The PDK used here is ASAP7 with modified .lib files: the timing, capacitance and power values were changed, while the .lef, .gds and wire RC files are unchanged. All results below are for the modified .lib, and differ from what the original PDK gives.

**config.mk**
```make
export PLATFORM = asap7
export DESIGN_NAME = freq_div_multi_flat
export DESIGN_NICKNAME = d
export VERILOG_FILES = /design/src/rtl/freq_div_pkg.sv /design/src/rtl/freq_div_multi_if.sv /design/src/rtl/freq_div_channel.sv /design/src/rtl/freq_div_multi.sv /design/src/flat_wrapper.sv
export SDC_FILE = /design/constraint.sdc
export NUM_CORES = 2
export LEC_CHECK = 0
export ABC_AREA = 1
export BUFFER_PORTS_ARGS = -buffer_cell BUFx4_ASAP7_75t_R
export CAP_MARGIN = 0
export CELL_PAD_IN_SITES_DETAIL_PLACEMENT = 1
export CELL_PAD_IN_SITES_GLOBAL_PLACEMENT = 1
export CORE_UTILIZATION = 48
export CORNER = WC
export CTS_BUF_LIST = BUFx4_ASAP7_75t_R
export DETAILED_ROUTE_END_ITERATION = 7
export GPL_ROUTABILITY_DRIVEN = 0
export PLACE_DENSITY = 0.82
export RECOVER_POWER = 100
export SLEW_MARGIN = 20
export SYNTH_ARGS = -nofsm -noshare
export SYNTH_HDL_FRONTEND = slang
export SYNTH_SLANG_ARGS = --single-unit
export WC_NLDM_LIB_FILES = /design/modified/asap7sc7p5t_AO_RVT_SS_nldm_211120.lib /design/modified/asap7sc7p5t_INVBUF_RVT_SS_nldm_220122.lib /design/modified/asap7sc7p5t_OA_RVT_SS_nldm_211120.lib /design/modified/asap7sc7p5t_SIMPLE_RVT_SS_nldm_211120.lib /design/modified/asap7sc7p5t_SEQ_RVT_SS_nldm_220123.lib
```
**constraint.sdc**
```tcl
# times in ps, capacitances in fF
create_clock -name clk -period 1270 [get_ports clk]
set_clock_uncertainty 20 [all_clocks]
set_input_delay 317.5 -clock clk [delete_from_list [all_inputs] [get_ports clk]]
set_output_delay 317.5 -clock clk [all_outputs]
set_load 5 [all_outputs]
```
**src/rtl/freq_div_pkg.sv**
```systemverilog
// Shared definitions for the multi-channel frequency divider:
// configuration field encodings and reset values of the per-channel fields.
package freq_div_pkg;

    typedef enum logic [1:0] {
        SEL_DIV   = 2'd0,
        SEL_HIGH  = 2'd1,
        SEL_PHASE = 2'd2,
        SEL_RSVD  = 2'd3
    } cfg_sel_e;

    localparam int DIV_RST   = 2;
    localparam int HIGH_RST  = 1;
    localparam int PHASE_RST = 0;

endpackage

```
**src/rtl/freq_div_multi_if.sv**
```systemverilog
// Control/configuration/output bundle of the multi-channel divider.
// The master side drives enables, sync and config writes; the slave (the
// divider) returns pending flags, divided waveforms and period ticks.
interface freq_div_multi_if #(
    parameter int WIDTH    = 32,
    parameter int CHANNELS = 4
);
    localparam int CH_W = (CHANNELS > 1) ? $clog2(CHANNELS) : 1;

    logic [CHANNELS-1:0] enable;
    logic                sync;
    logic                cfg_we;
    logic [CH_W-1:0]     cfg_ch;
    logic [1:0]          cfg_sel;
    logic [WIDTH-1:0]    cfg_data;
    logic [CHANNELS-1:0] cfg_pend;
    logic [CHANNELS-1:0] clk_out;
    logic [CHANNELS-1:0] tick;

    modport master (
        output enable, sync, cfg_we, cfg_ch, cfg_sel, cfg_data,
        input  cfg_pend, clk_out, tick
    );

    modport slave (
        input  enable, sync, cfg_we, cfg_ch, cfg_sel, cfg_data,
        output cfg_pend, clk_out, tick
    );

endinterface

```
**src/rtl/freq_div_channel.sv**
```systemverilog
// One divider channel: double-buffered DIV/HIGH/PHASE, period counter and
// fully registered waveform/tick outputs. Shadow values move to the active
// set only at period boundaries (disable, enable start, sync, wrap).
module freq_div_channel
    import freq_div_pkg::*;
#(
    parameter int WIDTH = 32
) (
    input  logic             clk,
    input  logic             rst_n,
    input  logic             enable_i,
    input  logic             sync_i,
    input  logic             we_i,
    input  cfg_sel_e         sel_i,
    input  logic [WIDTH-1:0] data_i,
    output logic             pend_o,
    output logic             clkOut_o,
    output logic             tick_o
);

    typedef logic [WIDTH-1:0] word_t;

    // A divisor below 2 cannot form a period with both a start and an end.
    function automatic word_t divEff(input word_t d);
        return (d < word_t'(2)) ? word_t'(2) : d;
    endfunction

    // Phase is clamped to the last count of the period.
    function automatic word_t phaseEff(input word_t p, input word_t de);
        return (p >= de) ? (de - word_t'(1)) : p;
    endfunction

    word_t divAct_q,   divAct_d;
    word_t highAct_q,  highAct_d;
    word_t phaseAct_q, phaseAct_d;
    word_t divSh_q,    divSh_d;
    word_t highSh_q,   highSh_d;
    word_t phaseSh_q,  phaseSh_d;
    word_t cnt_q,      cnt_d;
    logic  en_q,       en_d;
    logic  pend_q,     pend_d;
    logic  clkOut_q,   clkOut_d;
    logic  tick_q,     tick_d;

    logic  startEvt;
    logic  wrapEvt;
    logic  copyEvt;
    word_t newDivEff;
    word_t newPhaseEff;

    assign startEvt    = enable_i && !en_q;
    assign wrapEvt     = enable_i && en_q && (cnt_q == divEff(divAct_q) - word_t'(1));
    assign copyEvt     = !enable_i || startEvt || sync_i || wrapEvt;
    assign newDivEff   = divEff(divAct_d);
    assign newPhaseEff = phaseEff(phaseAct_d, newDivEff);

    // Next-state: boundary copy, counter advance, outputs and shadow writes.
    always_comb begin
        divAct_d   = divAct_q;
        highAct_d  = highAct_q;
        phaseAct_d = phaseAct_q;
        divSh_d    = divSh_q;
        highSh_d   = highSh_q;
        phaseSh_d  = phaseSh_q;
        cnt_d      = cnt_q;
        pend_d     = pend_q;
        clkOut_d   = 1'b0;
        tick_d     = 1'b0;
        en_d       = enable_i;

        if (copyEvt) begin
            divAct_d   = divSh_q;
            highAct_d  = highSh_q;
            phaseAct_d = phaseSh_q;
            pend_d     = 1'b0;
        end

        if (!enable_i) begin
            cnt_d = newPhaseEff;
        end else begin
            if (startEvt || sync_i) begin
                cnt_d = newPhaseEff;
            end else if (wrapEvt) begin
                cnt_d = '0;
            end else begin
                cnt_d = cnt_q + word_t'(1);
            end
            clkOut_d = (cnt_d < highAct_d);
            tick_d   = (cnt_d == '0);
        end

        if (we_i) begin
            case (sel_i)
                SEL_DIV: begin
                    divSh_d = data_i;
                    pend_d  = 1'b1;
                end
                SEL_HIGH: begin
                    highSh_d = data_i;
                    pend_d   = 1'b1;
                end
                SEL_PHASE: begin
                    phaseSh_d = data_i;
                    pend_d    = 1'b1;
                end
                default: ;
            endcase
        end
    end

    // State registers with asynchronous return to the default configuration.
    always_ff @(posedge clk or negedge rst_n) begin
        if (!rst_n) begin
            divAct_q   <= word_t'(DIV_RST);
            highAct_q  <= word_t'(HIGH_RST);
            phaseAct_q <= word_t'(PHASE_RST);
            divSh_q    <= word_t'(DIV_RST);
            highSh_q   <= word_t'(HIGH_RST);
            phaseSh_q  <= word_t'(PHASE_RST);
            cnt_q      <= '0;
            en_q       <= 1'b0;
            pend_q     <= 1'b0;
            clkOut_q   <= 1'b0;
            tick_q     <= 1'b0;
        end else begin
            divAct_q   <= divAct_d;
            highAct_q  <= highAct_d;
            phaseAct_q <= phaseAct_d;
            divSh_q    <= divSh_d;
            highSh_q   <= highSh_d;
            phaseSh_q  <= phaseSh_d;
            cnt_q      <= cnt_d;
            en_q       <= en_d;
            pend_q     <= pend_d;
            clkOut_q   <= clkOut_d;
            tick_q     <= tick_d;
        end
    end

    assign pend_o   = pend_q;
    assign clkOut_o = clkOut_q;
    assign tick_o   = tick_q;

endmodule

```
**src/rtl/freq_div_multi.sv**
```systemverilog
// Multi-channel programmable frequency divider top. Decodes the shared
// configuration port into per-channel write strobes and gathers the
// channel outputs back onto the interface.
module freq_div_multi
    import freq_div_pkg::*;
#(
    parameter int WIDTH    = 32,
    parameter int CHANNELS = 4
) (
    input  logic              clk,
    input  logic              rst_n,
    freq_div_multi_if.slave   bus
);

    localparam int CH_W = (CHANNELS > 1) ? $clog2(CHANNELS) : 1;

    logic [CHANNELS-1:0] pendVec;
    logic [CHANNELS-1:0] clkOutVec;
    logic [CHANNELS-1:0] tickVec;
    logic                selValid;

    // The reserved field code is dropped here so it never touches a flag.
    assign selValid = (bus.cfg_sel != 2'd3);

    for (genvar g = 0; g < CHANNELS; g++) begin : gCh
        logic chWe;

        // Channel numbers beyond CHANNELS-1 match no instance and are ignored.
        assign chWe = bus.cfg_we && selValid && (bus.cfg_ch == CH_W'(g));

        freq_div_channel #(
            .WIDTH (WIDTH)
        ) uChannel (
            .clk      (clk),
            .rst_n    (rst_n),
            .enable_i (bus.enable[g]),
            .sync_i   (bus.sync),
            .we_i     (chWe),
            .sel_i    (cfg_sel_e'(bus.cfg_sel)),
            .data_i   (bus.cfg_data),
            .pend_o   (pendVec[g]),
            .clkOut_o (clkOutVec[g]),
            .tick_o   (tickVec[g])
        );
    end

    assign bus.cfg_pend = pendVec;
    assign bus.clk_out  = clkOutVec;
    assign bus.tick     = tickVec;

endmodule
```
**src/flat_wrapper.sv**
```systemverilog
// flat-port wrapper written by rule: the top's interface ports become plain ports
module freq_div_multi_flat import freq_div_pkg::*;
#(
    parameter int WIDTH    = 32,
    parameter int CHANNELS = 4
)
  (clk, rst_n, bus_enable, bus_sync, bus_cfg_we, bus_cfg_ch, bus_cfg_sel, bus_cfg_data, bus_cfg_pend, bus_clk_out, bus_tick);
  freq_div_multi_if #(.WIDTH(WIDTH), .CHANNELS(CHANNELS)) bus_i ();
  input  logic clk;
  input  logic rst_n;
  input wire logic [$bits(bus_i.enable)-1:0] bus_enable;
  input wire logic [$bits(bus_i.sync)-1:0] bus_sync;
  input wire logic [$bits(bus_i.cfg_we)-1:0] bus_cfg_we;
  input wire logic [$bits(bus_i.cfg_ch)-1:0] bus_cfg_ch;
  input wire logic [$bits(bus_i.cfg_sel)-1:0] bus_cfg_sel;
  input wire logic [$bits(bus_i.cfg_data)-1:0] bus_cfg_data;
  output wire logic [$bits(bus_i.cfg_pend)-1:0] bus_cfg_pend;
  output wire logic [$bits(bus_i.clk_out)-1:0] bus_clk_out;
  output wire logic [$bits(bus_i.tick)-1:0] bus_tick;
  assign bus_i.enable = bus_enable;
  assign bus_i.sync = bus_sync;
  assign bus_i.cfg_we = bus_cfg_we;
  assign bus_i.cfg_ch = bus_cfg_ch;
  assign bus_i.cfg_sel = bus_cfg_sel;
  assign bus_i.cfg_data = bus_cfg_data;
  assign bus_cfg_pend = bus_i.cfg_pend;
  assign bus_clk_out = bus_i.clk_out;
  assign bus_tick = bus_i.tick;
  freq_div_multi #(.WIDTH(WIDTH), .CHANNELS(CHANNELS)) u_core (.clk(clk), .rst_n(rst_n), .bus(bus_i));
endmodule
```
**asap7_excerpts/config.mk**
```make
# Some lines of asap7/config.mk
# The design's config.mk overrides what is set with ?=.
export DONT_USE_CELLS          = *x1p*_ASAP7* *xp*_ASAP7*
export DONT_USE_CELLS          += SDF* ICG*
export PLACE_DENSITY ?= 0.60
export MIN_ROUTING_LAYER       ?= M2
export MIN_CLK_ROUTING_LAYER   ?= M4
export MAX_ROUTING_LAYER       ?= M7
```
**asap7_excerpts/tech.lef**
```lef
# Some lines of asap7/lef/asap7_tech_1x_201209.lef
LAYER M2
  TYPE ROUTING ;
  DIRECTION HORIZONTAL ;
  WIDTH 0.018 ;
  PITCH 0.045 0.036 ;
END M2
LAYER M3
  TYPE ROUTING ;
  DIRECTION VERTICAL ;
  PITCH 0.036 ;
  WIDTH 0.018 ;
END M3
LAYER M4
  TYPE ROUTING ;
  DIRECTION HORIZONTAL ;
  PITCH 0.048 ;
  WIDTH 0.024 ;
END M4
LAYER M5
  TYPE ROUTING ;
  DIRECTION VERTICAL ;
  PITCH 0.048 ;
  WIDTH 0.024 ;
END M5
LAYER M6
  TYPE ROUTING ;
  DIRECTION HORIZONTAL ;
  PITCH 0.064 ;
  WIDTH 0.032 ;
END M6
LAYER M7
  TYPE ROUTING ;
  DIRECTION VERTICAL ;
  PITCH 0.064 ;
  WIDTH 0.032 ;
  TYPE ROUTING ;
  DIRECTION VERTICAL ;
END M7
# Some lines of asap7/lef/asap7sc7p5t_28_R_1x_220121a.lef
SITE asap7sc7p5t
  CLASS CORE ;
  SIZE 0.054 BY 0.270 ;
END asap7sc7p5t
```
**asap7_excerpts/setRC.tcl**
```tcl
# Some lines of asap7/setRC.tcl
# Resistance in kohm and capacitance in fF, per um of wire. Final timing uses extracted values instead.
set_layer_rc -layer M2 -resistance 4.62311E-02 -capacitance 1.84542E-01
set_layer_rc -layer M3 -resistance 3.63251E-02 -capacitance 1.53955E-01
set_layer_rc -layer M4 -resistance 2.03083E-02 -capacitance 1.89434E-01
set_layer_rc -layer M5 -resistance 1.93005E-02 -capacitance 1.71593E-01
set_layer_rc -layer M6 -resistance 1.18619E-02 -capacitance 1.76146E-01
set_layer_rc -layer M7 -resistance 1.25311E-02 -capacitance 1.47030E-01
set_wire_rc -signal -resistance 3.23151E-02 -capacitance 1.73323E-01
set_wire_rc -clock -resistance 5.13971E-02 -capacitance 1.44549E-01
```
**asap7_excerpts/modified/cells.lib**
```liberty
/* modified .lib: these are not the original PDK's values */
/* An excerpt, not the whole library; the values are the modified ones that the flow read. Cells:
   for some kinds of gate, the type with the most total area after synthesis. It also covers part of
   the worst setup path after synthesis. Some of that path's arcs have their delay table, with only
   the index points near the path's slews and loads. Of an arc's conditions, only those that set its
   delay on the path are kept. Further tables are examples, with their first few index points only.
   Units and nominal conditions, the same in each file, are given once. Other cells, attributes and
   tables are omitted. */
/* /design/modified/asap7sc7p5t_AO_RVT_SS_nldm_211120.lib (modified) */
library (asap7sc7p5t_AO_RVT_SS_nldm_211120) {
  delay_model : table_lookup;
  capacitive_load_unit (1,ff);
  leakage_power_unit : "1pW";
  time_unit : "1ps";
  voltage_unit : "1V";
  nom_voltage : 0.63;
  lu_table_template (delay_template_7x7_x1) {
    variable_1 : input_net_transition;
    variable_2 : total_output_net_capacitance;
  }
  cell (AOI21x1_ASAP7_75t_R) {
    area : 0.11664;
    leakage_power () {
      value : 2351.4;
    }
    pin (Y) {
      direction : output;
      function : "(!A1 * !B) + (!A2 * !B)";
      max_capacitance : 23.04;
      timing () {
        related_pin : "A2";
        timing_sense : negative_unate;
        timing_type : combinational;
        cell_rise (delay_template_7x7_x1) {
          index_1 ("10, 20, 40, 80, 160");
          index_2 ("0.36, 0.72, 1.44, 2.88, 5.76");
          values ( \
            "12.0995, 14.1412, 18.1633, 26.152, 42.0301", \
            "14.2889, 16.3752, 20.3962, 28.4326, 44.3274", \
            "17.3663, 19.8726, 24.5316, 32.8152, 48.7171", \
            "21.4734, 24.6058, 30.4142, 40.4072, 57.6922", \
            "26.5794, 30.8247, 38.0373, 50.6965, 71.7963" \
          );
        }
      }
    }
    pin (A1) {
      direction : input;
      capacitance : 0.751498;
      rise_capacitance : 0.745191;
      fall_capacitance : 0.751498;
    }
    pin (A2) {
      direction : input;
      capacitance : 0.646307;
      rise_capacitance : 0.646307;
      fall_capacitance : 0.644665;
    }
    pin (B) {
      direction : input;
      capacitance : 0.778435;
      rise_capacitance : 0.778435;
      fall_capacitance : 0.776895;
    }
  }
}
/* /design/modified/asap7sc7p5t_INVBUF_RVT_SS_nldm_220122.lib (modified) */
library (asap7sc7p5t_INVBUF_RVT_SS_nldm_211120) {
  lu_table_template (delay_template_7x7_x1) {
    variable_1 : input_net_transition;
    variable_2 : total_output_net_capacitance;
  }
  cell (BUFx2_ASAP7_75t_R) {
    area : 0.0729;
    leakage_power () {
      value : 2112.21;
    }
    pin (Y) {
      direction : output;
      function : "A";
      max_capacitance : 92.16;
      timing () {
        related_pin : "A";
        timing_sense : positive_unate;
        timing_type : combinational;
        cell_rise (delay_template_7x7_x1) {
          index_1 ("5, 10");
          index_2 ("1.44, 2.88");
          values ( \
            "28.3122, 34.4576", \
            "30.5129, 36.6857" \
          );
        }
      }
    }
    pin (A) {
      direction : input;
      capacitance : 0.390005;
      rise_capacitance : 0.390005;
      fall_capacitance : 0.389909;
    }
  }
  cell (INVx1_ASAP7_75t_R) {
    area : 0.04374;
    leakage_power () {
      value : 770.802;
    }
    pin (Y) {
      direction : output;
      function : "!A";
      max_capacitance : 46.08;
    }
    pin (A) {
      direction : input;
      capacitance : 0.584554;
      rise_capacitance : 0.584554;
      fall_capacitance : 0.583893;
    }
  }
  cell (INVx2_ASAP7_75t_R) {
    area : 0.05832;
    pin (Y) {
      direction : output;
      function : "!A";
      max_capacitance : 92.16;
      timing () {
        related_pin : "A";
        timing_sense : negative_unate;
        timing_type : combinational;
        cell_fall (delay_template_7x7_x1) {
          index_1 ("20, 40");
          index_2 ("1.44, 2.88");
          values ( \
            "14.8227, 19.6512", \
            "19.9921, 26.7141" \
          );
        }
      }
    }
    pin (A) {
      direction : input;
      capacitance : 1.12045;
      rise_capacitance : 1.12045;
      fall_capacitance : 1.11873;
    }
  }
}
/* /design/modified/asap7sc7p5t_OA_RVT_SS_nldm_211120.lib (modified) */
library (asap7sc7p5t_OA_RVT_SS_nldm_211120) {
  lu_table_template (delay_template_7x7_x1) {
    variable_1 : input_net_transition;
    variable_2 : total_output_net_capacitance;
  }
  power_lut_template (power_template_7x7_x1) {
    variable_1 : input_transition_time;
    variable_2 : total_output_net_capacitance;
  }
  cell (OA21x2_ASAP7_75t_R) {
    area : 0.10206;
    leakage_power () {
      value : 2146.28;
    }
    pin (Y) {
      direction : output;
      function : "(A1 * B) + (A2 * B)";
      max_capacitance : 92.16;
      internal_power () {
        related_pin : "B";
        when : "(!A1 * A2)";
        rise_power (power_template_7x7_x1) {
          index_1 ("5, 10");
          index_2 ("1.44, 2.88");
          values ( \
            "0.21474, 0.224174", \
            "0.211736, 0.220837" \
          );
        }
      }
    }
    pin (A1) {
      direction : input;
      capacitance : 0.446314;
      rise_capacitance : 0.442248;
      fall_capacitance : 0.446314;
    }
    pin (A2) {
      direction : input;
      capacitance : 0.472344;
      rise_capacitance : 0.472344;
      fall_capacitance : 0.471666;
    }
    pin (B) {
      direction : input;
      capacitance : 0.462499;
      rise_capacitance : 0.462499;
      fall_capacitance : 0.457226;
    }
  }
  cell (OAI21x1_ASAP7_75t_R) {
    area : 0.11664;
    pin (Y) {
      direction : output;
      function : "(!A1 * !A2) + (!B)";
      max_capacitance : 46.08;
      timing () {
        related_pin : "A2";
        timing_sense : negative_unate;
        timing_type : combinational;
        cell_fall (delay_template_7x7_x1) {
          index_1 ("20, 40");
          index_2 ("0.72, 1.44, 2.88");
          values ( \
            "13.2792, 16.2425, 21.8336", \
            "16.8081, 20.2289, 26.5107" \
          );
        }
      }
    }
    pin (A1) {
      direction : input;
      capacitance : 0.894569;
      rise_capacitance : 0.894569;
      fall_capacitance : 0.886078;
    }
    pin (A2) {
      direction : input;
      capacitance : 0.760699;
      rise_capacitance : 0.760699;
      fall_capacitance : 0.759074;
    }
    pin (B) {
      direction : input;
      capacitance : 1.01578;
      rise_capacitance : 1.01498;
      fall_capacitance : 1.01578;
    }
  }
}
/* /design/modified/asap7sc7p5t_SIMPLE_RVT_SS_nldm_211120.lib (modified) */
library (asap7sc7p5t_SIMPLE_RVT_SS_nldm_211120) {
  lu_table_template (delay_template_7x7_x1) {
    variable_1 : input_net_transition;
    variable_2 : total_output_net_capacitance;
  }
  power_lut_template (power_template_7x7_x1) {
    variable_1 : input_transition_time;
    variable_2 : total_output_net_capacitance;
  }
  cell (AND2x2_ASAP7_75t_R) {
    area : 0.08748;
    leakage_power () {
      value : 2484.31;
    }
    pin (Y) {
      direction : output;
      function : "(A * B)";
      max_capacitance : 92.16;
      timing () {
        related_pin : "A";
        timing_sense : positive_unate;
        timing_type : combinational;
        cell_rise (delay_template_7x7_x1) {
          index_1 ("5, 10, 20");
          index_2 ("1.44, 2.88, 5.76");
          values ( \
            "30.3148, 36.3933, 47.0993", \
            "31.8425, 37.9179, 48.6314", \
            "34.6488, 40.7054, 51.4155" \
          );
        }
      }
    }
    pin (A) {
      direction : input;
      capacitance : 0.340097;
      rise_capacitance : 0.340097;
      fall_capacitance : 0.332237;
    }
    pin (B) {
      direction : input;
      capacitance : 0.372695;
      rise_capacitance : 0.372315;
      fall_capacitance : 0.372695;
    }
  }
  cell (MAJx2_ASAP7_75t_R) {
    area : 0.13122;
    leakage_power () {
      value : 2313.96;
    }
    pin (Y) {
      direction : output;
      function : "(A * B) + (A * C) + (B * C)";
      max_capacitance : 92.16;
      timing () {
        related_pin : "A";
        timing_sense : positive_unate;
        timing_type : combinational;
        cell_rise (delay_template_7x7_x1) {
          index_1 ("5, 10, 20");
          index_2 ("1.44, 2.88, 5.76");
          values ( \
            "30.7587, 36.4715, 46.3644", \
            "32.2383, 37.9352, 47.8402", \
            "35.3395, 41.0239, 50.9101" \
          );
        }
      }
    }
    pin (A) {
      direction : input;
      capacitance : 0.405792;
      rise_capacitance : 0.405584;
      fall_capacitance : 0.405792;
    }
    pin (B) {
      direction : input;
      capacitance : 0.763748;
      rise_capacitance : 0.757616;
      fall_capacitance : 0.763748;
    }
    pin (C) {
      direction : input;
      capacitance : 0.644313;
      rise_capacitance : 0.644313;
      fall_capacitance : 0.643067;
    }
  }
  cell (NAND2x1_ASAP7_75t_R) {
    area : 0.08748;
    leakage_power () {
      value : 948.507;
    }
    pin (Y) {
      direction : output;
      function : "(!A) + (!B)";
      max_capacitance : 46.08;
      timing () {
        related_pin : "B";
        timing_sense : negative_unate;
        timing_type : combinational;
        cell_fall (delay_template_7x7_x1) {
          index_1 ("40, 80");
          index_2 ("1.44, 2.88");
          values ( \
            "20.621, 27.8385", \
            "26.8167, 36.797" \
          );
        }
      }
      internal_power () {
        related_pin : "B";
        rise_power (power_template_7x7_x1) {
          index_1 ("5, 10");
          index_2 ("0.72, 1.44, 2.88");
          values ( \
            "0.226058, 0.233128, 0.238272", \
            "0.216773, 0.225627, 0.231759" \
          );
        }
      }
    }
    pin (A) {
      direction : input;
      capacitance : 0.832409;
      rise_capacitance : 0.832409;
      fall_capacitance : 0.803178;
    }
    pin (B) {
      direction : input;
      capacitance : 0.832;
      rise_capacitance : 0.831917;
      fall_capacitance : 0.832;
    }
  }
  cell (NOR2x1_ASAP7_75t_R) {
    area : 0.08748;
    leakage_power () {
      value : 1393.11;
    }
    pin (Y) {
      direction : output;
      function : "(!A * !B)";
      max_capacitance : 46.08;
    }
    pin (A) {
      direction : input;
      capacitance : 0.705154;
      rise_capacitance : 0.684819;
      fall_capacitance : 0.705154;
    }
    pin (B) {
      direction : input;
      capacitance : 0.716741;
      rise_capacitance : 0.716741;
      fall_capacitance : 0.715448;
    }
  }
  cell (NOR2x2_ASAP7_75t_R) {
    area : 0.1458;
    pin (Y) {
      direction : output;
      function : "(!A * !B)";
      max_capacitance : 92.16;
      timing () {
        related_pin : "B";
        timing_sense : negative_unate;
        timing_type : combinational;
        cell_fall (delay_template_7x7_x1) {
          index_1 ("40, 80");
          index_2 ("2.88, 5.76, 11.52");
          values ( \
            "35.8669, 47.0569, 66.4952", \
            "48.8007, 64.2571, 87.5818" \
          );
        }
      }
    }
    pin (A) {
      direction : input;
      capacitance : 1.3576;
      rise_capacitance : 1.3189;
      fall_capacitance : 1.3576;
    }
    pin (B) {
      direction : input;
      capacitance : 1.44541;
      rise_capacitance : 1.44541;
      fall_capacitance : 1.44353;
    }
  }
  cell (OR3x1_ASAP7_75t_R) {
    area : 0.08748;
    leakage_power () {
      value : 1117.62;
    }
    pin (Y) {
      direction : output;
      function : "(A) + (B) + (C)";
      max_capacitance : 46.08;
      timing () {
        related_pin : "A";
        timing_sense : positive_unate;
        timing_type : combinational;
        cell_rise (delay_template_7x7_x1) {
          index_1 ("5, 10");
          index_2 ("0.72, 1.44, 2.88");
          values ( \
            "27.5286, 34.5026, 47.8662", \
            "30.0243, 37.0326, 50.4591" \
          );
        }
      }
    }
    pin (A) {
      direction : input;
      capacitance : 0.560163;
      rise_capacitance : 0.560163;
      fall_capacitance : 0.559408;
    }
    pin (B) {
      direction : input;
      capacitance : 0.521121;
      rise_capacitance : 0.514395;
      fall_capacitance : 0.521121;
    }
    pin (C) {
      direction : input;
      capacitance : 0.521652;
      rise_capacitance : 0.51254;
      fall_capacitance : 0.521652;
    }
  }
  cell (TIEHIx1_ASAP7_75t_R) {
    area : 0.04374;
    leakage_power () {
      value : 1.91848;
    }
    pin (H) {
      direction : output;
      function : "1";
    }
  }
  cell (XOR2x2_ASAP7_75t_R) {
    area : 0.16038;
    leakage_power () {
      value : 4180.24;
    }
    pin (Y) {
      direction : output;
      function : "(A * !B) + (!A * B)";
      max_capacitance : 92.16;
      timing () {
        related_pin : "A";
        timing_sense : positive_unate;
        timing_type : combinational;
        when : "!B";
        cell_fall (delay_template_7x7_x1) {
          index_1 ("20, 40, 80");
          index_2 ("1.44, 2.88, 5.76");
          values ( \
            "42.6369, 48.0398, 56.7729", \
            "48.8992, 54.2403, 62.9711", \
            "59.9898, 65.5107, 74.1179" \
          );
        }
      }
      timing () {
        related_pin : "A";
        timing_sense : negative_unate;
        timing_type : combinational;
        when : "B";
        cell_fall (delay_template_7x7_x1) {
          index_1 ("20, 40, 80");
          index_2 ("1.44, 2.88");
          values ( \
            "42.132, 46.5105", \
            "47.4148, 51.8055", \
            "54.5694, 58.9569" \
          );
        }
      }
    }
    pin (A) {
      direction : input;
      capacitance : 0.804892;
      rise_capacitance : 0.744332;
      fall_capacitance : 0.804892;
    }
    pin (B) {
      direction : input;
      capacitance : 0.856098;
      rise_capacitance : 0.856098;
      fall_capacitance : 0.848494;
    }
  }
}
/* /design/modified/asap7sc7p5t_SEQ_RVT_SS_nldm_220123.lib (modified) */
library (asap7sc7p5t_SEQ_RVT_SS_nldm_220123) {
  lu_table_template (delay_template_7x7) {
    variable_1 : input_net_transition;
    variable_2 : total_output_net_capacitance;
  }
  power_lut_template (passive_power_template_7x1) {
    variable_1 : input_transition_time;
  }
  cell (DFFASRHQNx1_ASAP7_75t_R) {
    area : 0.37908;
    leakage_power () {
      value : 3764.13;
    }
    pin (QN) {
      direction : output;
      function : "IQN";
      max_capacitance : 46.08;
      timing () {
        related_pin : "CLK";
        timing_sense : non_unate;
        timing_type : rising_edge;
        cell_fall (delay_template_7x7) {
          index_1 ("5, 10");
          index_2 ("2.88, 5.76, 11.52");
          values ( \
            "146.491, 175.466, 221.525", \
            "149.107, 178.063, 224.173" \
          );
        }
      }
    }
    pin (CLK) {
      direction : input;
      capacitance : 0.381904;
      rise_capacitance : 0.381904;
      fall_capacitance : 0.381388;
      internal_power () {
        when : "(!D * !RESETN * !SETN * !QN)";
        rise_power (passive_power_template_7x1) {
          index_1 ("5, 10, 20");
          values ( \
            "0.360856, 0.358183, 0.35395" \
          );
        }
      }
    }
    pin (D) {
      direction : input;
      capacitance : 0.464474;
      rise_capacitance : 0.464474;
      fall_capacitance : 0.45909;
    }
    pin (RESETN) {
      direction : input;
      capacitance : 0.619542;
      rise_capacitance : 0.619542;
      fall_capacitance : 0.616938;
    }
    pin (SETN) {
      direction : input;
      capacitance : 0.903241;
      rise_capacitance : 0.903241;
      fall_capacitance : 0.902792;
    }
    ff (IQN,IQNN) {
      clear : "!SETN";
      clocked_on : "CLK";
      next_state : "!D";
      preset : "!RESETN";
    }
  }
}
```
# results with the modified .lib
# Yosys cells after proc, flatten, opt, wreduce, memory -nomap -nowiden
# Cells that the tools add are included.
# classes
bitwise_logic	0
reduce_logical	60
eq_ne	10
order_cmp	16
muxes	60
mul	0
shift	0
add_sub_neg	12
div_mod_pow	0
# op_table
op	count
$mux W32	40
$lt A32 B2 Y1 const B	8
$sub A32 B1 Y32 const B	8
$add A32 B1 Y32 const B	4
$eq A32 B32 Y1	4
$ge A32 B32 Y1	4
$logic_not A32 Y1	4
$lt A32 B32 Y1	4
$reduce_and A2 Y1	12
$mux W1	20
$logic_and A1 B1 Y1	17
$logic_or A1 B1 Y1	16
$logic_not A1 Y1	8
$eq A2 B2 Y1 const B	3
$eq A2 B1 Y1 const B	2
$logic_not A2 Y1	2
$reduce_or A3 Y1	1
$ne A2 B2 Y1 const B	1
# totals
word_cells	202
register_bits	912
n_memories	0
out_inout_bits	12
ramBits	0
latchBits	0
inputBits	44
mem_bits_ro	0

# Depth between registers and ports, before layout
# depth
word_depth	15
ltp_mapped	46

# By module
# Synthesis repeated with hierarchy kept, for this count alone.
# hier_totals
hier_cells	7821
hier_area_um2	999.022
# modules_own_cells
module	area_per_inst_um2	cells_each	instances
freq_div_channel	249.435	1952	4
freq_div_multi	1.283	13	1

# Least setup slack after synthesis
# No wires, ideal clock.
# synth_path
kind	reg-to-reg
start	reg u_core.gCh[0].uChannel.divAct_q[12]
end	reg u_core.gCh[0].uChannel.clkOut_q
arrival_ps	1380.9
path_buffers	2
setup_ps	50.0
period_less_slack_ps	1450.9
path_slack_ps	-180.9
path_stages_with_launch	40
path_cell_list	DFFASRHQNx1 -> NAND2x1 -> NOR2x2 -> NAND2x2 -> NOR2x2 -> AOI21x1 -> NAND3x2 -> INVx2 -> NAND2x1 -> XOR2x2 -> OAI21x1 -> NOR2x1 -> NAND2x1 -> NOR2x1 -> NAND3x1 -> INVx1 -> AOI21x1 -> BUFx6f -> [4 not listed] -> NOR2x1 -> NAND2x1 -> OAI21x1 -> AOI211x1 -> NAND2x1 -> AOI211x1 -> NAND3x2 -> NOR2x2 -> NAND2x1 -> XOR2x2 -> AOI21x1 -> OAI21x1 -> XNOR2x1 -> NAND3x1 -> INVx2 -> NAND2x1 -> NOR2x1 -> AOI21x1
# synth_between
elab_chain_len	15
# synth_lines
element	line_no	text
from (decl)	freq_div_channel.sv:33	word_t divAct_q, divAct_d;
from (signal assigned)	freq_div_channel.sv:114	divAct_q <= word_t'(DIV_RST);
from (signal assigned)	freq_div_channel.sv:126	divAct_q <= divAct_d;
$lt A32 B2 Y1	freq_div_channel.sv:25	return (d < word_t'(2)) ? word_t'(2) : d;
$mux W32	freq_div_channel.sv:25	
$sub A32 B1 Y32	freq_div_channel.sv:52	assign wrapEvt = enable_i && en_q && (cnt_q == divEff(divAct_q) - word_t'(1));
$eq A32 B32 Y1	freq_div_channel.sv:52	
$logic_and A1 B1 Y1	freq_div_channel.sv:52	
$logic_or A1 B1 Y1	freq_div_channel.sv:53	assign copyEvt = !enable_i || startEvt || sync_i || wrapEvt;
$mux W32	freq_div_channel.sv:71	if (copyEvt) begin
$lt A32 B2 Y1	freq_div_channel.sv:25	
$mux W32	freq_div_channel.sv:25	
$sub A32 B1 Y32 / $ge A32 B32 Y1 (equally long branches)	freq_div_channel.sv:30	return (p >= de) ? (de - word_t'(1)) : p;
$mux W32	freq_div_channel.sv:30	
$mux W32	freq_div_channel.sv:81	if (startEvt || sync_i) begin
$mux W32	freq_div_channel.sv:78	if (!enable_i) begin
$lt A32 B32 Y1 (*)	freq_div_channel.sv:88	clkOut_d = (cnt_d < highAct_d);
$mux W1 (*)	freq_div_channel.sv:78	
net u_core.gCh[0].uChannel.clkOut_d	freq_div_channel.sv:42	logic clkOut_q, clkOut_d;
to (signal assigned)	freq_div_channel.sv:135	clkOut_q <= clkOut_d;
to (decl)	freq_div_channel.sv:42	
# Mark *: on every way through the listed nets, which the timed path passes. The rest lies on a longest branch. The select of a mux whose other input is x is not followed.
# A chain may end at the register's enable or synchronous reset.

# Worst setup path in the final report
# layout_path
start	reg u_core.gCh[1].uChannel.divAct_q[8]
end	reg u_core.gCh[1].uChannel.clkOut_q
# layout_between
elab_chain_len	15
# layout_lines
element	line_no
from (decl)	freq_div_channel.sv:33
from (signal assigned)	freq_div_channel.sv:114
from (signal assigned)	freq_div_channel.sv:126
$lt A32 B2 Y1	freq_div_channel.sv:25
$mux W32	freq_div_channel.sv:25
$sub A32 B1 Y32	freq_div_channel.sv:52
$eq A32 B32 Y1	freq_div_channel.sv:52
$logic_and A1 B1 Y1	freq_div_channel.sv:52
$logic_or A1 B1 Y1	freq_div_channel.sv:53
$mux W32	freq_div_channel.sv:71
$lt A32 B2 Y1	freq_div_channel.sv:25
$mux W32	freq_div_channel.sv:25
$sub A32 B1 Y32 / $ge A32 B32 Y1 (equally long branches)	freq_div_channel.sv:30
$mux W32	freq_div_channel.sv:30
$mux W32	freq_div_channel.sv:81
$mux W32	freq_div_channel.sv:78
$lt A32 B32 Y1 (*)	freq_div_channel.sv:88
$mux W1 (*)	freq_div_channel.sv:78
net u_core.gCh[1].uChannel.clkOut_d	freq_div_channel.sv:42
to (signal assigned)	freq_div_channel.sv:135
to (decl)	freq_div_channel.sv:42
# Marks and branches as above.

# Use of the excerpt's cells after synthesis
# synth_cells_by_type
cell	count	area_um2
DFFASRHQNx1	912	345.721
NAND2x1	1459	127.633
OA21x2	480	48.989
NOR2x1	542	47.414
INVx1	1031	45.096
AOI21x1	381	44.440
BUFx2	551	40.168
OAI21x1	320	37.325
XOR2x2	218	34.963
AND2x2	232	20.295
OR3x1	108	9.448
NOR2x2	15	2.187
MAJx2	12	1.575
INVx2	26	1.516
TIEHIx1	1	0.044
types not in the excerpt (32)	1392	162.275
all cells	7680	969.089

# Cell delays on the worst setup path before layout
# No wires, ideal clock.
# synth_path_start
kind	reg-to-reg
launch_clk_at_ps	0.0
# synth_arcs
cell	arc	edge_in_out	input_slew_ps	fanout	output_load_fF	cell_delay_ps	out_arrival_ps
DFFASRHQNx1	CLK to QN	rise to fall	0.0	5	3.45	149.6	149.6
NAND2x1	B to Y	fall to rise	92.3	3	2.42	46.4	196.1
NOR2x2	A to Y	rise to fall	54.2	3	3.86	48.1	244.2
NAND2x2	B to Y	fall to rise	49.5	5	4.15	33.3	277.5
NOR2x2	A to Y	rise to fall	40.5	5	3.39	41.0	318.5
AOI21x1	A2 to Y	fall to rise	41.8	7	5.15	45.7	364.2
NAND3x2	A to Y	rise to fall	73.5	8	7.51	38.9	403.1
INVx2	A to Y	fall to rise	50.0	6	5.29	44.0	447.1
NAND2x1	B to Y	rise to fall	56.1	3	1.85	25.5	472.6
XOR2x2	A to Y	fall to fall	29.2	1	0.76	43.0	515.6
OAI21x1	A2 to Y	fall to rise	16.6	1	0.72	16.1	531.6
NOR2x1	B to Y	rise to fall	34.4	1	0.80	27.2	558.8
[16 not listed]	--	--	--	--	--	--	--
NAND3x2	A to Y	fall to rise	98.1	10	7.52	60.4	1051.4
NOR2x2	B to Y	rise to fall	72.5	6	5.81	61.2	1112.6
NAND2x1	B to Y	fall to rise	67.7	2	1.51	33.5	1146.1
XOR2x2	A to Y	rise to fall	38.3	1	0.64	44.5	1190.6
AOI21x1	A2 to Y	fall to rise	14.6	2	1.48	19.4	1210.0
OAI21x1	A2 to Y	rise to fall	29.7	3	2.29	21.6	1231.7
XNOR2x1	B to Y	fall to fall	28.4	3	2.41	40.9	1272.6
NAND3x1	C to Y	fall to rise	33.8	1	1.12	30.6	1303.1
INVx2	A to Y	rise to fall	34.8	2	1.82	20.3	1323.4
NAND2x1	A to Y	fall to rise	20.4	1	0.72	18.6	1342.0
NOR2x1	B to Y	rise to fall	26.6	1	0.64	23.0	1365.1
AOI21x1	A2 to Y	fall to rise	25.9	1	0.46	15.8	1380.9
# synth_path_end
arrival_ps	1380.9
required_time_ps	1200.0
path_slack_ps	-180.9

# results with the modified .lib
==> results.py <==
metrics = {
    "timing": {
        "max-slew-margin-rel": -0.779,
        "rsz0062_at_grt": "true",
        "fin_setup_tns_ps": -21565,
        "fmax_ghz": 0.638,
        "drv_slew": 1362,
        "fin_ws_ps": -299,
        "tightest_slew_ps": 569,
        "timing_hold_violations_final": 0,
        "period_needed_ps": 1569,
        "setup_viol": 136,
        "hold_ws_ps": 64.6,
        "finalCritPeriodShare": 1.24,
    },
    "layout": {
        "layout_commonest_cell": "NAND2x1",
        "insertedDiodeCount": 0,
        "syn2layout_area_growth_pct": 21.8,
        "final_cell_mix": "NAND2x1 (1312), INVx1 (990), DFFASRHQNx1 (912), TIEHIx1 (912), BUFx6f (883)",
        "drive_above_1_share": 0.304,
        "fin_nets": 9268,
    },
    "worst_setup_path": {
        "required_ps": 1439,
        "path_depth": 39,
        "reg2reg_from": "u_core.gCh[1].uChannel.divAct_q[8]",
        "crit_family": "simple AND/OR/NAND/NOR gates",
        "arrival_ps": 1738,
        "timing.rr.end": "u_core.gCh[1].uChannel.clkOut_o",
        "critical_path.max_stage_delay_ps": 151,
        "slowest_stage": "DFFASRHQNx1",
        "crit_top_cell": "AOI21x1",
        "start_kind": "flop",
        "worstPathBufferInverterCount": 9,
        "end_kind": "flop",
        "reg2reg_setup_slack_ps": -299,
        "crit_type": "flop to flop",
        "worstPathMaxFanout": 7,
        "r2r_cells": 39,
    },
    "synth": {
        "yosysTopAreaCell": "DFFASRHQNx1",
        "synthTopCellsByArea": "DFFASRHQNx1 (36%), NAND2x1 (13%), OA21x2 (5.1%)",
        "synth-seq-cells": 912,
        "synth_top_area_share": 0.357,
        "dominantRegCellSynth": "DFFASRHQNx1",
        "synth.avg_cell_area_um2": 0.126,
        "yosys_warnings": 1,
        "yosysSeqAreaShare": 0.357,
        "syn_area_um2": 969,
        "ys_types": 47,
        "synthArstFlopShare": 1.00,
        "synth_cells": 7680,
    },
    "cts": {
        "cts_tree": "built",
        "htree_levels": 4,
        "ctsHoldBuffers": 0,
        "cts_made_buffers": 197,
        "clockBufferDepth": 3,
        "clock-sinks": 912,
        "clk_latency_ps": 244,
        "cts-root-buf": "BUFx4",
        "clk_pin_slew_ps": 32,
    },
    "route": {
        "vias_per_cell": 7.86,
        "drc": 0,
        "wl_per_cell_um": 3.16,
        "num_vias": 76900,
        "first_pass_iters": 4,
        "drt-total-wl_um": 30900,
        "ant_nets": 0,
        "drt_iter0_markers": 1361,
    },
    "floorplanning": {
        "die_h_um": 46.9,
        "initial_utilization": 0.482,
        "core_um2": 2010,
        "io_pins": 56,
        "num_rows": 166,
        "die_area_um2": 2200,
        "dieWidth_um": 46.9,
    },
    "placement": {
        "hpwl_um": 21200,
        "io_buffers": 55,
    },
    "flow_run": {
        "maxCapViolCount": 0,
    },
    "global_routing": {
        "grt_pass1_wl_um": 43100,
        "grt_usage": 0.158,
        "grt_max_degree": 84,
        "overflow": 0,
        "grt_pass1_vias": 70900,
    },
    "status": {
        "violations": "slew limit, setup timing",
        "outcome": "complete, but fails checks",
    },
    "power": {
        "power.total_w": 0.00443,
        "p_leak_nw": 14100,
        "max-vdd-ir-drop_mv": 1.20,
        "p_per_area_nw_per_um2": 3750,
    },
    "hold_path": {
        "min-delay-start": "bus_enable[2]",
        "hold_class": "input pin to flop",
        "hold-path-cell-count": 1,
        "worstHoldEndpoint": "u_core.gCh[2].uChannel.en_q",
    },
}
## metrics by stage
stage          std cells  setup WS, ps  area (um^2)   util
6_report            9783          -299         1180  0.587
2_1_floorplan       8591          -178         1020      -
3_5_place_dp        9232          -288         1100  0.546
4_1_cts             9726          -223         1170  0.581
5_1_grt             9783          -342         1180  0.587
3_3_place_gp        9229          -266         1100  0.546
## routing by layer
layer,wire (um),track usage
M7,0,0
M6,17,0
M5,961,0.0346
M4,3650,0.0383
M3,16900,0.358
M2,9430,0.335
## repair_timing
action / CTS / global route
endpoints found under the hold margin: 0 / 0
setup buffers: 110 / 51
resized for setup: 339 / 140
gates cloned: 44 / 3
endpoints found under the setup margin: 136 / 136
pin swaps: 212 / 165
## Yosys cell counts, types with 9 or more instances
cell type / n
AND2x2: 232
AND3x1: 108
AND4x1: 74
AND5x1: 12
AO21x1: 488
AOI211x1: 94
AOI21x1: 381
AOI22x1: 144
BUFx2: 551
BUFx3: 51
BUFx4f: 14
BUFx6f: 18
DFFASRHQNx1: 912
INVx1: 1031
INVx2: 26
MAJx2: 12
NAND2x1: 1459
NAND2x2: 9
NAND3x1: 151
NOR2x1: 542
NOR2x2: 15
NOR3x1: 25
OA211x2: 13
OA21x2: 480
OAI21x1: 320
OAI22x1: 13
OR2x2: 80
OR3x1: 108
XNOR2x2: 46
XOR2x2: 218
## cell type report
cell class | instances | area (um^2)
Fill cell | 14100 | 831
Tie cell | 912 | 39.9
Multi-Input combinational cell | 5067 | 544
Clock buffer | 266 | 27.1
Tap cell | 416 | 12.1
Inverter | 1058 | 48.2
Timing Repair Buffer | 1076 | 160
Clock inverter | 76 | 3.91
Sequential cell | 912 | 346
## power breakdown
part	switching, W	internal (W)
combinational	0.000858	0.00132
clock	0.000253	0.000475
sequential	0.000114	0.00139
## cells by family (layout without fill, tap and decap cells)
family,after synthesis,count (layout),share of synthesized area
AND/OR/NAND/NOR,2834,2834,0.273
AO/OA/AOI/OAI,1952,1953,0.224
buffers and inverters,1701,2476,0.100
flip-flops,912,912,0.357
XOR/XNOR,268,268,0.0444
adder cells (fa/ha/maj),12,12,0.00162
other,1,912,0.0000451
## how the worst max path moves through the flow
stage                                        start                         endpoint  slack (ps)
2_1_floorplan  u_core.gCh[0].uChannel.divAct_q[12]  u_core.gCh[0].uChannel.clkOut_o        -178
3_3_place_gp   u_core.gCh[2].uChannel.divAct_q[18]  u_core.gCh[2].uChannel.clkOut_o        -266
3_5_place_dp   u_core.gCh[2].uChannel.divAct_q[18]  u_core.gCh[2].uChannel.clkOut_o        -288
4_1_cts        u_core.gCh[2].uChannel.divAct_q[17]  u_core.gCh[2].uChannel.clkOut_o        -223
5_1_grt         u_core.gCh[1].uChannel.divAct_q[8]  u_core.gCh[1].uChannel.clkOut_o        -342
6_report        u_core.gCh[1].uChannel.divAct_q[8]  u_core.gCh[1].uChannel.clkOut_o        -299
## sequential cells by signal, summed over array words and instances, names as in the netlist
signal	flops
u_core.gCh.uChannel.phaseAct_q	128
u_core.gCh.uChannel.tick_o	4
u_core.gCh.uChannel.clkOut_o	4
u_core.gCh.uChannel.phaseSh_q	128
u_core.gCh.uChannel.en_q	4
u_core.gCh.uChannel.highSh_q	128
u_core.gCh.uChannel.divSh_q	128
u_core.gCh.uChannel.divAct_q	128
u_core.gCh.uChannel.cnt_q	128
u_core.gCh.uChannel.highAct_q	128
u_core.gCh.uChannel.pend_o	4
No activity file was read; power rests on OpenSTA's default activity.
